==> src/rtl/add_sub_serial_if.sv <==
// Bus for the digit-serial adder/subtractor.
//   en/sub/a/b : start request, mode and operands (sampled by the unit in IDLE)
//   ack        : result consumed (sampled by the unit in DONE)
//   busy/done  : unit status decoded from its state register
//   out/cout/ovf : registered result, carry-out and signed overflow
// The master modport is the requester side; the slave modport is the arithmetic unit.
interface add_sub_serial_if #(
    parameter int WIDTH = 8
);
    logic             en;
    logic             sub;
    logic [WIDTH-1:0] a;
    logic [WIDTH-1:0] b;
    logic             ack;
    logic             busy;
    logic             done;
    logic [WIDTH-1:0] out;
    logic             cout;
    logic             ovf;

    modport master (
        output en, sub, a, b, ack,
        input  busy, done, out, cout, ovf
    );

    modport slave (
        input  en, sub, a, b, ack,
        output busy, done, out, cout, ovf
    );
endinterface

==> src/rtl/add_sub_serial.sv <==
// Digit-serial adder/subtractor.
// Captures two WIDTH-bit operands and a mode bit on a start request, then adds DIGIT
// bits per cycle, least significant digit first. The result, carry-out and signed
// overflow are held until acknowledged.
// Ports:
//   clk : clock, rising edge
//   rst : synchronous, active-high reset (aborts any operation in progress)
//   bus : add_sub_serial_if slave modport (en/sub/a/b/ack in, busy/done/out/cout/ovf out)
// Subtraction is done as a + ~b + 1: b is inverted at capture and the carry is seeded with 1.
module add_sub_serial #(
    parameter int WIDTH = 8,
    parameter int DIGIT = 1
) (
    input  logic             clk,
    input  logic             rst,
    add_sub_serial_if.slave  bus
);
    localparam int NDIG = WIDTH / DIGIT;
    localparam int CW   = (NDIG > 1) ? $clog2(NDIG) : 1;

    localparam logic [1:0] S_IDLE = 2'd0;
    localparam logic [1:0] S_ADD  = 2'd1;
    localparam logic [1:0] S_DONE = 2'd2;

    generate
        if ((WIDTH < 2) || ((WIDTH % DIGIT) != 0)) begin : g_bad_param
            $error("add_sub_serial: WIDTH must be >= 2 and a multiple of DIGIT");
        end
    endgenerate

    logic [1:0]       state_r;
    logic [1:0]       state_next_s;
    logic [WIDTH-1:0] a_reg_r;
    logic [WIDTH-1:0] b_reg_r;
    logic             carry_r;
    logic             mode_r;
    logic [CW-1:0]    count_r;
    logic [WIDTH-1:0] out_r;
    logic             cout_r;
    logic             ovf_r;
    logic [DIGIT:0]   digit_s;
    logic             last_s;
    logic             ovf_s;
    logic [WIDTH-1:0] out_next_s;
    logic             busy_s;
    logic             done_s;

    // Digit adder, last-digit detect and signed-overflow term for the current digit.
    always_comb begin
        digit_s = {1'b0, a_reg_r[DIGIT-1:0]} + {1'b0, b_reg_r[DIGIT-1:0]}
                + {{DIGIT{1'b0}}, carry_r};
        last_s  = (count_r == CW'(NDIG - 1));
        // b_reg already holds ~b for subtraction, so one rule covers both modes.
        ovf_s   = (a_reg_r[DIGIT-1] == b_reg_r[DIGIT-1])
               && (digit_s[DIGIT-1] != a_reg_r[DIGIT-1]);
    end

    // Result shift register input: new digit enters at the top, shifting right.
    generate
        if (NDIG == 1) begin : g_one_digit
            always_comb begin
                out_next_s = digit_s[DIGIT-1:0];
            end
        end else begin : g_multi_digit
            always_comb begin
                out_next_s = {digit_s[DIGIT-1:0], out_r[WIDTH-1:DIGIT]};
            end
        end
    endgenerate

    // State register.
    always_ff @(posedge clk) begin
        if (rst) begin
            state_r <= S_IDLE;
        end else begin
            state_r <= state_next_s;
        end
    end

    // Next-state logic; encoding 3 falls back to IDLE.
    always_comb begin
        state_next_s = S_IDLE;
        case (state_r)
            S_IDLE: begin
                if (bus.en) begin
                    state_next_s = S_ADD;
                end else begin
                    state_next_s = S_IDLE;
                end
            end
            S_ADD: begin
                if (last_s) begin
                    state_next_s = S_DONE;
                end else begin
                    state_next_s = S_ADD;
                end
            end
            S_DONE: begin
                // en is ignored here: a new start needs en in a later IDLE cycle.
                if (bus.ack) begin
                    state_next_s = S_IDLE;
                end else begin
                    state_next_s = S_DONE;
                end
            end
            default: begin
                state_next_s = S_IDLE;
            end
        endcase
    end

    // Status outputs decoded from the state register.
    always_comb begin
        busy_s = (state_r != S_IDLE);
        done_s = (state_r == S_DONE);
    end

    // Datapath: operand capture, digit-serial accumulation and result flags.
    always_ff @(posedge clk) begin
        if (rst) begin
            a_reg_r <= {WIDTH{1'b0}};
            b_reg_r <= {WIDTH{1'b0}};
            carry_r <= 1'b0;
            mode_r  <= 1'b0;
            count_r <= {CW{1'b0}};
            out_r   <= {WIDTH{1'b0}};
            cout_r  <= 1'b0;
            ovf_r   <= 1'b0;
        end else begin
            case (state_r)
                S_IDLE: begin
                    if (bus.en) begin
                        a_reg_r <= bus.a;
                        b_reg_r <= bus.sub ? ~bus.b : bus.b;
                        carry_r <= bus.sub;
                        mode_r  <= bus.sub;
                        count_r <= {CW{1'b0}};
                        out_r   <= {WIDTH{1'b0}};
                        cout_r  <= 1'b0;
                        ovf_r   <= 1'b0;
                    end
                end
                S_ADD: begin
                    out_r   <= out_next_s;
                    carry_r <= digit_s[DIGIT];
                    a_reg_r <= a_reg_r >> DIGIT;
                    b_reg_r <= b_reg_r >> DIGIT;
                    if (last_s) begin
                        // Count stays at NDIG-1 so it never wraps.
                        cout_r <= digit_s[DIGIT];
                        ovf_r  <= ovf_s;
                    end else begin
                        count_r <= count_r + CW'(1);
                    end
                end
                S_DONE: begin
                    mode_r <= mode_r;
                end
                default: begin
                    mode_r <= mode_r;
                end
            endcase
        end
    end

    assign bus.busy = busy_s;
    assign bus.done = done_s;
    assign bus.out  = out_r;
    assign bus.cout = cout_r;
    assign bus.ovf  = ovf_r;
endmodule

==> src/flat_wrapper.sv <==
// flat-port wrapper written by rule: the top's interface ports become plain ports
module add_sub_serial_flat 
#(
    parameter int WIDTH = 8,
    parameter int DIGIT = 1
)
  (clk, rst, bus_en, bus_sub, bus_a, bus_b, bus_ack, bus_busy, bus_done, bus_out, bus_cout, bus_ovf);
  add_sub_serial_if #(.WIDTH(WIDTH)) bus_i ();
  input  logic clk;
  input  logic rst;
  input wire logic [$bits(bus_i.en)-1:0] bus_en;
  input wire logic [$bits(bus_i.sub)-1:0] bus_sub;
  input wire logic [$bits(bus_i.a)-1:0] bus_a;
  input wire logic [$bits(bus_i.b)-1:0] bus_b;
  input wire logic [$bits(bus_i.ack)-1:0] bus_ack;
  output wire logic [$bits(bus_i.busy)-1:0] bus_busy;
  output wire logic [$bits(bus_i.done)-1:0] bus_done;
  output wire logic [$bits(bus_i.out)-1:0] bus_out;
  output wire logic [$bits(bus_i.cout)-1:0] bus_cout;
  output wire logic [$bits(bus_i.ovf)-1:0] bus_ovf;
  assign bus_i.en = bus_en;
  assign bus_i.sub = bus_sub;
  assign bus_i.a = bus_a;
  assign bus_i.b = bus_b;
  assign bus_i.ack = bus_ack;
  assign bus_busy = bus_i.busy;
  assign bus_done = bus_i.done;
  assign bus_out = bus_i.out;
  assign bus_cout = bus_i.cout;
  assign bus_ovf = bus_i.ovf;
  add_sub_serial #(.WIDTH(WIDTH), .DIGIT(DIGIT)) u_core (.clk(clk), .rst(rst), .bus(bus_i));
endmodule
==> config.mk <==
export PLATFORM = asap7
export DESIGN_NAME = add_sub_serial_flat
export DESIGN_NICKNAME = d
export VERILOG_FILES = /design/src/rtl/add_sub_serial_if.sv /design/src/rtl/add_sub_serial.sv /design/src/flat_wrapper.sv
export SDC_FILE = /design/constraint.sdc
export NUM_CORES = 1
export LEC_CHECK = 0
export BUFFER_PORTS_ARGS = -buffer_cell BUFx2_ASAP7_75t_R
export CAP_MARGIN = 20
export CORE_MARGIN = 3
export CORE_UTILIZATION = 56
export CORNER = WC
export CTS_CLUSTER_SIZE = 14
export DETAILED_ROUTE_END_ITERATION = 8
export PLACE_DENSITY = 0.81
export SLEW_MARGIN = 20
export SYNTH_ARGS = -nofsm -noshare
export SYNTH_HDL_FRONTEND = slang
export SYNTH_SLANG_ARGS = --single-unit
==> constraint.sdc <==
# times in ps, capacitances in fF
create_clock -name clk -period 390 [get_ports clk]
set_clock_uncertainty 10 [all_clocks]
set_input_delay 58.5 -clock clk [delete_from_list [all_inputs] [get_ports clk]]
set_output_delay 58.5 -clock clk [all_outputs]
set_load 5 [all_outputs]
== Word level (Yosys, flattened, before mapping) ==
Index checks and enable logic that the tools add are counted.
Operators by class
  bitwise gates (word level): 1
  $add $sub $neg: 3
  reduce and logical (&&, ||, !) cells: 7
  mux-type cells: 21
  eq/ne operators: 8
Operators by type and width (number)
  8-bit one-hot mux with 2 select lines: 3
  8-bit 2-to-1 mux: 4
  8-bit inverter: 1
  3-bit 2-to-1 mux: 2
  1-bit one-hot mux with 2 select lines: 3
  2-bit one-hot mux with 3 select lines: 1
  3-bit one-hot mux with 2 select lines: 1
  3-bit AND reduction: 2
  1-bit 2-to-1 mux: 5
  2-bit 2-to-1 mux: 2
  2-bit != test (second input constant): 2
  2-bit nonzero test: 2
  3-bit by 1-bit adder with 3-bit output (second input constant): 1
  3-bit equality test (second input constant): 1
  1-bit by 1-bit adder with 2-bit output: 1
  2-bit by 1-bit adder with 2-bit output: 1
  2-bit by 1-bit equality test with 1-bit output (second input constant): 1
  2-bit equality test (second input constant): 1
  2-bit logical NOT: 1
  2-bit by 1-bit != test with 1-bit output (second input constant): 1
  2-bit AND reduction: 1
  1-bit equality test: 1
  1-bit logical AND: 1
  1-bit != test: 1
Word-level totals
  bits in registers: 32
  logic and storage cells: 48
  output and inout bits: 12
  bits of input ports: 21

== Logic depth before layout (Yosys ltp) ==
Gate-level depths: netlist (run 1).
  word-level depth: 6
  gate-level depth with buffers: 6
  gate-level depth less buffers: 4

== Worst setup path after synthesis (run 1) ==
OpenSTA, ideal clock, no wires.
  path type: register -> register
  start: register u_core.state_r[0]
  end: register u_core.ovf_r (netlist: u_core.bus.ovf)
  stages on the path, launching flop included: 6
  arrival time: 299.9 ps
  data required time: 351.7 ps
  library setup time: 28.3 ps
  period minus slack after synthesis: 338.2 ps
  path slack: 51.8 ps
  buffers on the path: 1
  cells stage by stage: DFFHQNx1 -> NAND2x2 -> OR2x2 -> BUFx3 -> AND3x1 -> OA21x2
Between the ends
  cells in the longest elaborated chain, start to end: 3
  elaborated cells between the ends (all ways): 7
  classes of those cells: eq/ne: 3; mux: 1; reduce/logical: 3
RTL lines
  start: declaration: RTL line add_sub_serial.sv:31  | logic [1:0] state_r;
  start signal: assignment: RTL line add_sub_serial.sv:76  | state_r <= state_next_s;
  2-bit by 1-bit equality test with 1-bit output or 2-bit logical NOT (tied branches): RTL line add_sub_serial.sv:130  | case (state_r)
  2-bit by 1-bit != test with 1-bit output (no line), or another cell as far along
  3-bit AND reduction (no line)
  end signal: assignment: RTL line add_sub_serial.sv:151  | ovf_r <= ovf_s;
  end: declaration: RTL line add_sub_serial.sv:40  | logic ovf_r;
Several ways; a longest one is shown, not always the timed one.
A chain may end at the register's enable or synchronous reset.

== Final worst setup path (run 1) ==
  start: register u_core.state_r[0]
  end: output bus_done
Between the ends
  cells in the longest elaborated chain, start to end: 1
RTL lines
  2-bit equality test: RTL line add_sub_serial.sv:115  | done_s = (state_r == S_DONE);
  end: declaration: RTL line flat_wrapper.sv:17  | output wire logic [$bits(bus_i.done)-1:0] bus_done;
No other way between the ends.

==> impl_metrics.csv, run 1 <==
group,metric,value,unit
timing,timing.fmax,2.64,GHz
power_and_ir_drop,p_leak,317,nW
global_route,grt_max_degree,22,
clocking,cts_max_level,2,
timing,final.min_clock_period,378,ps
clocking,clkLatencyLatePin,78,ps
routing,wirelength,493,um
worst_setup_path,crit_path_top_delay_cell,"DFFHQNx2",
timing,final-setup-viol-count,0,
timing,slew_headroom,57.5,%
outcome,outcome,"finished clean",
routing,drt-m2-wl,160,um
placed_design,place_ws,9.72,ps
routing,drc_errors,0,
power_and_ir_drop,clock_power_share,33.2,%
floorplan,row_count,23,
routing,wl_per_cell,1.95,um
routing,drtIter0Drc,69,
clocking,cts_root_buf,"BUFx2",
layout,final_nets,228,
layout,fill_cells,202,
power_and_ir_drop,intPower,0.124,mW
synthesis,synth_compound_area_share,24.5,%
layout,diodes,0,
power_and_ir_drop,p_comb_share,17.3,%
worst_setup_path,critPathArrivalTime,310,ps
synthesis,async_flop_share,0,%
worst_setup_path,cp_max_fo,10,
power_and_ir_drop,power_density,6160,mW/mm^2
clocking,cts_buffers,5,
layout,drive_above_1_share,43.5,%
timing,hold_slack,6.56,ps
timing,worst_pin_slew,136,ps
timing,fin_tns_setup,0,ps
timing,slew_violations,0,
timing,finalCritPeriodShare,97.0,%
layout,layout_common_cells,"BUFx2 (43), DFFHQNx1 (31), INVx1 (23)",
synthesis,syn_area_per_cell,0.136,sq um
power_and_ir_drop,p_switching,0.0449,mW
routing,antenna_left,0,
routing,first_pass_iters,3,
global_route,grt_use_total,3.93,%
power_and_ir_drop,peakVddDrop,0.00245,V
routing,num_vias,1659,
worst_setup_path,setup.worst_path.start_class,"register",
power_and_ir_drop,power,0.169,mW
synthesis,yosys.cell_types.count,29,
routing,wl_m4,60,um
placed_design,place.gp.congestion,0.500,
synthesis,synthCells,174,
layout,final_common_cell,"BUFx2",
synthesis,synth_comb_area_leader,"compound AO/OA/AOI/OAI gates",
clocking,clock-sinks,32,
layout,regArea,9.35,sq um
worst_hold_path,hold_class,"input pin to register",
clocking,clk_pin_slew,50,ps
placed_design,dp_cells,242,
global_route,grt_pass1_wl,772,um
flow_run,cap_violations,0,
synthesis,synthSimpleGateAreaFrac,18.7,%
layout,instances_no_fill,253,
layout,multi_input_area,11.9,sq um
floorplan,die_x,12.5,um
timing,rsz0062_at_grt,"false",
power_and_ir_drop,power.share.sequential,49.6,%
global_route,grt-ovfl-total,0,
layout,syn_to_final_growth,16.0,%
worst_setup_path,path_class,"register to output pin",
clocking,cts_tree,"built",
synthesis,synth_xor_area_share,6.09,%
worst_setup_path,r2r_cells,5,
routing,m3_length,239,um
clocking,clk_path_buf_depth,2,
routing,routed_via_density,6.56,
synthesis,synth_fa_ha_area_share,0.861,%
timing,fin_ws,11.6,ps
worst_setup_path,required,322,ps
power_and_ir_drop,switching_share,26.5,%
worst_setup_path,endpoint_kind,"output pin",
worst_setup_path,crit_path_frequent_cell,"BUFx2",
synthesis,synth-main-ff-cell,"DFFHQNx1",
floorplan,die-area,156,sq um
placed_design,dp_hpwl,380,um
floorplan,coreArea,40.2,sq um
floorplan,dieHeight,12.5,um
synthesis,synthesis.area,23.7,sq um
worst_hold_path,holdPathStages,2,
worst_setup_path,path_cells,"BUFx2 -> AND2x2 -> BUFx2",
synthesis,yosysSeqAreaShare,39.4,%
worst_setup_path,slowest_delay,101,ps
floorplan,pin_count,33,
synthesis,yosysWarnings,1,
synthesis,synth-seq-cells,32,
global_route,grt_pass1_vias,1679,
timing,hold_violations,0,
placed_design,port_buffers,32,
synthesis,synth.net_count,196,
floorplan,initial_core_util,58.9,%
per-layer routing:
metal / global-route usage (%) / share of wire, % / vias to the layer above
M7: 0 / 0 / -
M4: 2.69 / 12 / 24
M2: 6.95 / 32 / 889
M6: 0 / 0 / 0
M1: - / - / 664
M5: 1.66 / 6.7 / 0
M3: 7.90 / 48 / 82
synthesized netlist by cell type (3+ instances only):
cell type  count  area (sq um)
XNOR2x2        9          1.44
AND3x1        11         0.962
AOI221x1       6          1.22
NAND2x1        4         0.350
AO21x1         8         0.700
OR3x1          6         0.525
OA222x2        7          1.22
BUFx3          4         0.350
BUFx2          7         0.510
DFFHQNx1      32          9.33
AO32x1         7         0.816
INVx1         23          1.01
BUFx6f         3         0.437
OR2x2          3         0.262
AND2x2        12          1.05
NOR2x1         9         0.787
AOI21x1        5         0.583
worst max-delay path: cells and delay by family (launching register included):
| kind | cells | cell delay [ps] |
|---|---|---|
| buf+inv | 2 | 93 |
| flops | 1 | 101 |
| simple gates | 1 | 39 |
repair_timing:
action | in CTS | in global routing
setup buffers | 2 | 0
endpoints found under the setup margin | 1 | 0
gates resized for setup | 1 | 0
hold buffers | 1 | 0
hold endpoints to repair | 1 | 0
metrics by stage:
step	cell area, sq um	util, %
final	27.5	68.3
after detailed placement	26.4	65.5
after global placement	26.4	65.5
after CTS	27.5	68.3
after global routing	27.5	68.3
after floorplan	23.7	-
worst paths after layout:
path | start | end | slack, ps
max | u_core.state_r[0] | bus_done | 12
min | rst | u_core.state_r[1] | 7
max reg2reg | u_core.state_r[0] | u_core.b_reg_r[5] | 13
min reg2reg | u_core.a_reg_r[5] | u_core.a_reg_r[5] | 75
flip-flops by register name (all words and copies together) (netlist names):
register         count
u_core.state_r       2
u_core.bus.ovf       1
u_core.count_r       3
u_core.bus.cout      1
u_core.b_reg_r       8
u_core.carry_r       1
u_core.a_reg_r       8
u_core.bus.out       8
logic make-up after synthesis:
| family | Yosys count |
|---|---|
| adder cells (fa/ha/maj) | 1 |
| AO/OA/AOI/OAI | 43 |
| flip-flops | 32 |
| buffers and inverters | 40 |
| AND/OR/NAND/NOR | 49 |
| XOR/XNOR | 9 |
power groups by stage:
stage | Sequential, mW | Clock [mW] | Combinational [mW]
after floorplan | 0.0870 | 0 | 0.0254
after global placement | 0.0874 | 0 | 0.0280
after detailed placement | 0.0874 | 0 | 0.0285
after CTS | 0.0839 | 0.0564 | 0.0293
after global routing | 0.0842 | 0.0588 | 0.0307
final | 0.0839 | 0.0562 | 0.0293
layout make-up:
class	count	share of cell area (%)
tap	46	4.88
timing repair buffer	39	10.4
clock buffer	7	2.81
multi-input combinational	102	43.2
sequential	32	34.0
inverter	26	4.35
clock inverter	1	0.371
No activity file was read; power rests on OpenSTA's default activity.
==> inputs of run 2 (changes only) <==
- CELL_PAD_IN_SITES_DETAIL_PLACEMENT: unset -> 1
- CELL_PAD_IN_SITES_GLOBAL_PLACEMENT: unset -> 1
- CORE_UTILIZATION: 56 -> 44
- PLACE_DENSITY: 0.81 -> 0.8
==> run 2 against run 1 <==
Sequential share of layout area is 0.21 points lower. Combinational power is 1% higher. Worst hold slack gained 13 ps. Flip-flop and latch count stayed put. Via count up 0.66%. First-iteration DRC count shrank 17%. Die area grew 14%. Wire length is 7.1% higher. Largest power group unchanged.
==> impl_metrics.csv, run 2 (synthesis gave the netlist of run 1 again) <==
group,metric,value,unit
clocking,clk_path_buf_depth,2,
power_and_ir_drop,switching_share,26.0,%
floorplan,coreArea,51.2,sq um
worst_setup_path,cp_max_fo,5,
worst_setup_path,startpoint,"u_core.state_r[0]",
power_and_ir_drop,power,0.158,mW
placed_design,dp_hpwl,415,um
timing,slew_headroom,59.7,%
timing,hold_violations,0,
worst_setup_path,crit_path_end,"bus_done",
clocking,cts_root_buf,"BUFx2",
routing,first_pass_iters,5,
layout,multi_input_area,11.9,sq um
worst_setup_path,crit_buf_inv,2,
worst_setup_path,path_class,"register to output pin",
worst_setup_path,setup.worst_path.start_class,"register",
global_route,grt-ovfl-total,0,
power_and_ir_drop,p_leak,316,nW
worst_setup_path,rr_endpoint,"u_core.count_r[0]",
layout,fill_cells,366,
timing,final.min_clock_period,359,ps
worst_hold_path,hold_class,"input pin to register",
timing,worst_pin_slew,129,ps
power_and_ir_drop,power.share.sequential,53.1,%
clocking,cts_tree,"built",
global_route,grt_use_total,3.67,%
worst_setup_path,path_cells,"BUFx2 -> AND2x2 -> BUFx2",
worst_setup_path,required,322,ps
routing,wl_m4,59,um
layout,final_common_cell,"BUFx2",
layout,drive_above_1_share,43.3,%
floorplan,die_x,13.3,um
routing,drt-m2-wl,192,um
power_and_ir_drop,power_density,5720,mW/mm^2
placed_design,place.gp.congestion,0.502,
routing,drc_errors,0,
flow_run,cap_violations,0,
worst_setup_path,reg2reg_from,"u_core.state_r[1]",
power_and_ir_drop,p_switching,0.0412,mW
clocking,cts_buffers,5,
layout,instances_no_fill,260,
timing,rsz0062_at_grt,"false",
global_route,grt_pass1_vias,1629,
routing,num_vias,1670,
power_and_ir_drop,p_comb_share,18.8,%
worst_setup_path,reg2reg_slack,39,ps
routing,wirelength,528,um
layout,regArea,9.33,sq um
placed_design,port_buffers,32,
timing,timing.fmax,2.78,GHz
floorplan,initial_core_util,46.3,%
routing,highest_layer,"M5",
routing,m3_length,255,um
routing,wl_per_cell,2.03,um
layout,layout_common_cells,"BUFx2 (46), DFFHQNx1 (32), INVx1 (23)",
clocking,clkLatencyLatePin,74,ps
global_route,grt_pass1_wl,838,um
floorplan,row_count,26,
floorplan,die-area,178,sq um
layout,syn_to_final_growth,16.5,%
clocking,post_cts_resize_count,0,
power_and_ir_drop,peakVddDrop,0.00138,V
worst_setup_path,critical-path-top-delay-family,"buffers and inverters",
floorplan,dieHeight,13.3,um
power_and_ir_drop,intPower,0.117,mW
timing,slew_violations,0,
clocking,clock-sinks,32,
placed_design,dp_cells,249,
worst_setup_path,cp.depth,3,
worst_setup_path,crit_path_top_delay_cell,"DFFHQNx1",
routing,antenna_left,0,
global_route,grt_max_degree,20,
worst_setup_path,endpoint_kind,"output pin",
worst_setup_path,slowest_delay,88,ps
timing,fin_tns_setup,0,ps
outcome,outcome,"finished clean",
worst_setup_path,r2r_cells,5,
timing,finalCritPeriodShare,92.1,%
layout,final_nets,230,
clocking,clk_pin_slew,45,ps
routing,routed_via_density,6.42,
worst_setup_path,critPathArrivalTime,291,ps
worst_setup_path,crit_path_frequent_cell,"BUFx2",
layout,diodes,0,
timing,final-setup-viol-count,0,
clocking,cts_max_level,2,
floorplan,pin_count,33,
power_and_ir_drop,clock_power_share,28.1,%
routing,drtIter0Drc,57,
-- run 2: changes by cell type in the layout (fill, tap and decap cells not counted) --
cell / change
BUFx10: -1
BUFx3: -1
DFFHQNx1: +1
DFFHQNx2: -1
BUFx6f: +1
BUFx2: +3
INVx5: -1
-- run 2: worst register-to-register path, stage delays in order (launching register included) --
cell	delay, ps
DFFHQNx1	100
BUFx2	45
BUFx6f	40
OA211x2	63
OR3x1	48
AOI21x1	19
-- run 2: final cells by class --
type | instances | share of cell area [%]
multi-input combinational | 102 | 43.0
timing repair buffer | 41 | 11.1
sequential | 32 | 33.8
inverter | 26 | 4.33
tap | 52 | 5.49
clock buffer | 7 | 2.32
-- run 2: metal layers --
metal  up-vias  GRT usage, %
M4          20          2.57
M5           0          1.13
M1         667             -
M2         890          6.93
M3          93          7.27
M7           -             0
M6           0             0
-- run 2: timing repair --
| item | in CTS | in global routing |
|---|---|---|
| setup endpoints to repair | 1 | 1 |
| endpoints found under the hold margin | 0 | 1 |
| hold buffers | 0 | 1 |
| setup buffers | 1 | 2 |
| gates cloned | 0 | 0 |
-- run 2: how the worst min path moves through the flow --
stage	startpoint	end	slack, ps	cells past startpoint
6_report	rst	u_core.state_r[1]	19	2
5_1_grt	rst	u_core.state_r[1]	14	2
4_1_cts	bus_ack	u_core.state_r[1]	2	3
3_5_place_dp	u_core.a_reg_r[5]	u_core.a_reg_r[5]	75	1
3_3_place_gp	u_core.a_reg_r[5]	u_core.a_reg_r[5]	74	1
2_1_floorplan	rst	u_core.state_r[0]	66	2
-- run 2: per-stage QoR --
step | cell area, sq um | utilization, % | hold slack [ps] | setup slack [ps]
floorplan | 23.7 | - | 66.0 | 51.8
global placement | 26.7 | 52.2 | 74.0 | 54.9
detailed placement | 26.7 | 52.2 | 74.9 | 48.9
CTS | 27.4 | 53.6 | 2.17 | 1.97
global route | 27.6 | 54.0 | 14.3 | 15.1
finish | 27.6 | 54.0 | 19.5 | 30.6
-- run 2: power groups by stage --
stage	combinational (mW)	clock, mW	sequential [mW]
final	0.0297	0.0444	0.0839
after global routing	0.0313	0.0475	0.0842
after CTS	0.0297	0.0454	0.0839
after detailed placement	0.0292	0	0.0873
after global placement	0.0288	0	0.0872
after floorplan	0.0254	0	0.0870
==> inputs of run 3 (changes only) <==
--- a/config.mk
+++ b/config.mk
@@ -11,9 +11,9 @@
 export CELL_PAD_IN_SITES_GLOBAL_PLACEMENT = 1
 export CORE_MARGIN = 3
-export CORE_UTILIZATION = 44
+export CORE_UTILIZATION = 34
 export CORNER = WC
 export CTS_CLUSTER_SIZE = 14
 export DETAILED_ROUTE_END_ITERATION = 8
-export PLACE_DENSITY = 0.8
+export PLACE_DENSITY = 0.65
 export SLEW_MARGIN = 20
 export SYNTH_ARGS = -nofsm -noshare
--- a/constraint.sdc
+++ b/constraint.sdc
@@ -4,3 +4,3 @@
 set_input_delay 58.5 -clock clk [delete_from_list [all_inputs] [get_ports clk]]
 set_output_delay 58.5 -clock clk [all_outputs]
-set_load 5 [all_outputs]
+set_load 2 [all_outputs]
==> run 3 against run 2 <==
Final cell count up 1.9%. Wire length up 0.95%. Register-to-register slack worse by 17 ps. Sequential share of layout area about the same. Combinational power down 3%. Design area down 0.11%. Utilization down 13 points. Largest cell class unchanged. Highest routed layer unchanged.
==> impl_metrics.csv, run 3 (synthesis gave the netlist of run 1 again) <==
group,metric,value,unit
outcome,outcome,"finished clean",
layout,layout_common_cells,"BUFx2 (41), DFFHQNx1 (32), INVx1 (23)",
layout,diodes,0,
power_and_ir_drop,power_density,5800,mW/mm^2
routing,antenna_left,0,
timing,worst_pin_slew,136,ps
layout,instances_no_fill,265,
timing,fin_tns_setup,0,ps
floorplan,row_count,30,
worst_hold_path,hold_class,"input pin to register",
timing,slew_headroom,57.4,%
timing,finalCritPeriodShare,96.1,%
worst_setup_path,setup.worst_path.start_class,"register",
worst_setup_path,critPathArrivalTime,306,ps
timing,slew_violations,0,
clocking,cts_setup_buffers,0,
power_and_ir_drop,power,0.160,mW
worst_setup_path,endpoint_kind,"output pin",
clocking,clk_path_buf_depth,2,
timing,fin_ws,15.3,ps
worst_setup_path,required,322,ps
clocking,cts_root_buf,"BUFx2",
placed_design,dp_hpwl,418,um
routing,wirelength,533,um
clocking,cts_buffers,5,
global_route,grt_pass1_vias,1646,
routing,drtIter0Drc,49,
timing,final.min_clock_period,375,ps
timing,timing.fmax,2.67,GHz
power_and_ir_drop,p_leak,310,nW
routing,num_vias,1630,
placed_design,port_buffers,32,
clocking,postCtsHoldBufs,0,
timing,final-setup-viol-count,0,
clocking,clock-sinks,32,
worst_setup_path,cp_max_fo,5,
global_route,grt_pass1_wl,847,um
placed_design,place_ws,35.7,ps
clocking,clkLatencyLatePin,77,ps
clocking,post_cts_resize_count,0,
layout,final_common_cell,"BUFx2",
power_and_ir_drop,peakVddDrop,0.00126,V
global_route,grt_use_total,3.16,%
floorplan,dieHeight,14.4,um
worst_setup_path,path_class,"register to output pin",
clocking,cts_tree,"built",
routing,first_pass_iters,2,
floorplan,die_x,14.4,um
clocking,clk_pin_slew,47,ps
layout,fin_util,41.0,%
floorplan,pin_count,33,
layout,drive_above_1_share,42.4,%
placed_design,place.gp.congestion,0.512,
placed_design,dp_cells,256,
timing,rsz0062_at_grt,"false",
layout,syn_to_final_growth,16.4,%
routing,wl_per_cell,2.01,um
routing,routed_via_density,6.15,
global_route,grt-ovfl-total,0,
flow_run,cap_violations,0,
floorplan,coreArea,67.4,sq um
global_route,grt_max_degree,22,
floorplan,die-area,206,sq um
timing,hold_violations,0,
floorplan,initial_core_util,35.2,%
clocking,cts_max_level,2,
routing,drc_errors,0,
layout,final_nets,226,
## run 3: changes by cell type in the layout (fill, tap and decap cells not counted), sizes merged
cell	change
BUF	-4
INV	+1
## run 3: through the flow
| step | area [sq um] | hold WS (ps) |
|---|---|---|
| after floorplan | 23.7 | 66.0 |
| after global placement | 26.8 | 76.8 |
| after detailed placement | 26.8 | 77.6 |
| after CTS | 27.5 | 8.04 |
| after global routing | 27.6 | 6.42 |
| final | 27.6 | 8.30 |
## run 3: metal layers
metal,vias to the layer above,track usage (%),routed length [um],part of all wire [%]
M7,-,0,0,0
M6,0,0,0,0
M5,0,1.03,22,4.1
M4,20,1.92,50,9.4
M3,64,6.47,263,49
M2,886,5.93,197,37
M1,660,-,-,-
## run 3: where the power goes
part           switching, mW  leakage [nW]  total (mW)  internal, mW
clock network         0.0258          11.0      0.0473        0.0214
logic                 0.0139           214      0.0288        0.0147
registers            0.00280          85.4      0.0840        0.0811
total                 0.0425           310       0.160         0.117
## run 3: area by class of cell
type / instances / area (sq um)
repair buffers: 37 / 2.73
multi-input cells: 102 / 11.9
clock buffers: 7 / 0.642
flip-flops and latches: 32 / 9.33
inverters: 26 / 1.20
well taps: 60 / 1.75
fillers: 432 / 39.8
clock inverters: 1 / 0.0729
## run 3: path summary, 6_finish.rpt
| check | slack, ps | cells past startpoint | to | startpoint |
|---|---|---|---|---|
| hold / removal | 8 | 3 | u_core.state_r[1] | bus_ack |
| setup / recovery | 15 | 3 | bus_done | u_core.state_r[0] |
| setup reg to reg | 23 | 5 | u_core.b_reg_r[1] | u_core.state_r[0] |
| hold reg to reg | 78 | 1 | u_core.a_reg_r[3] | u_core.a_reg_r[3] |
## run 3: critical path: stages, from the launching register on
cell      delay (ps)
DFFHQNx1         106
BUFx2             55
AND2x2            36
BUFx2             33
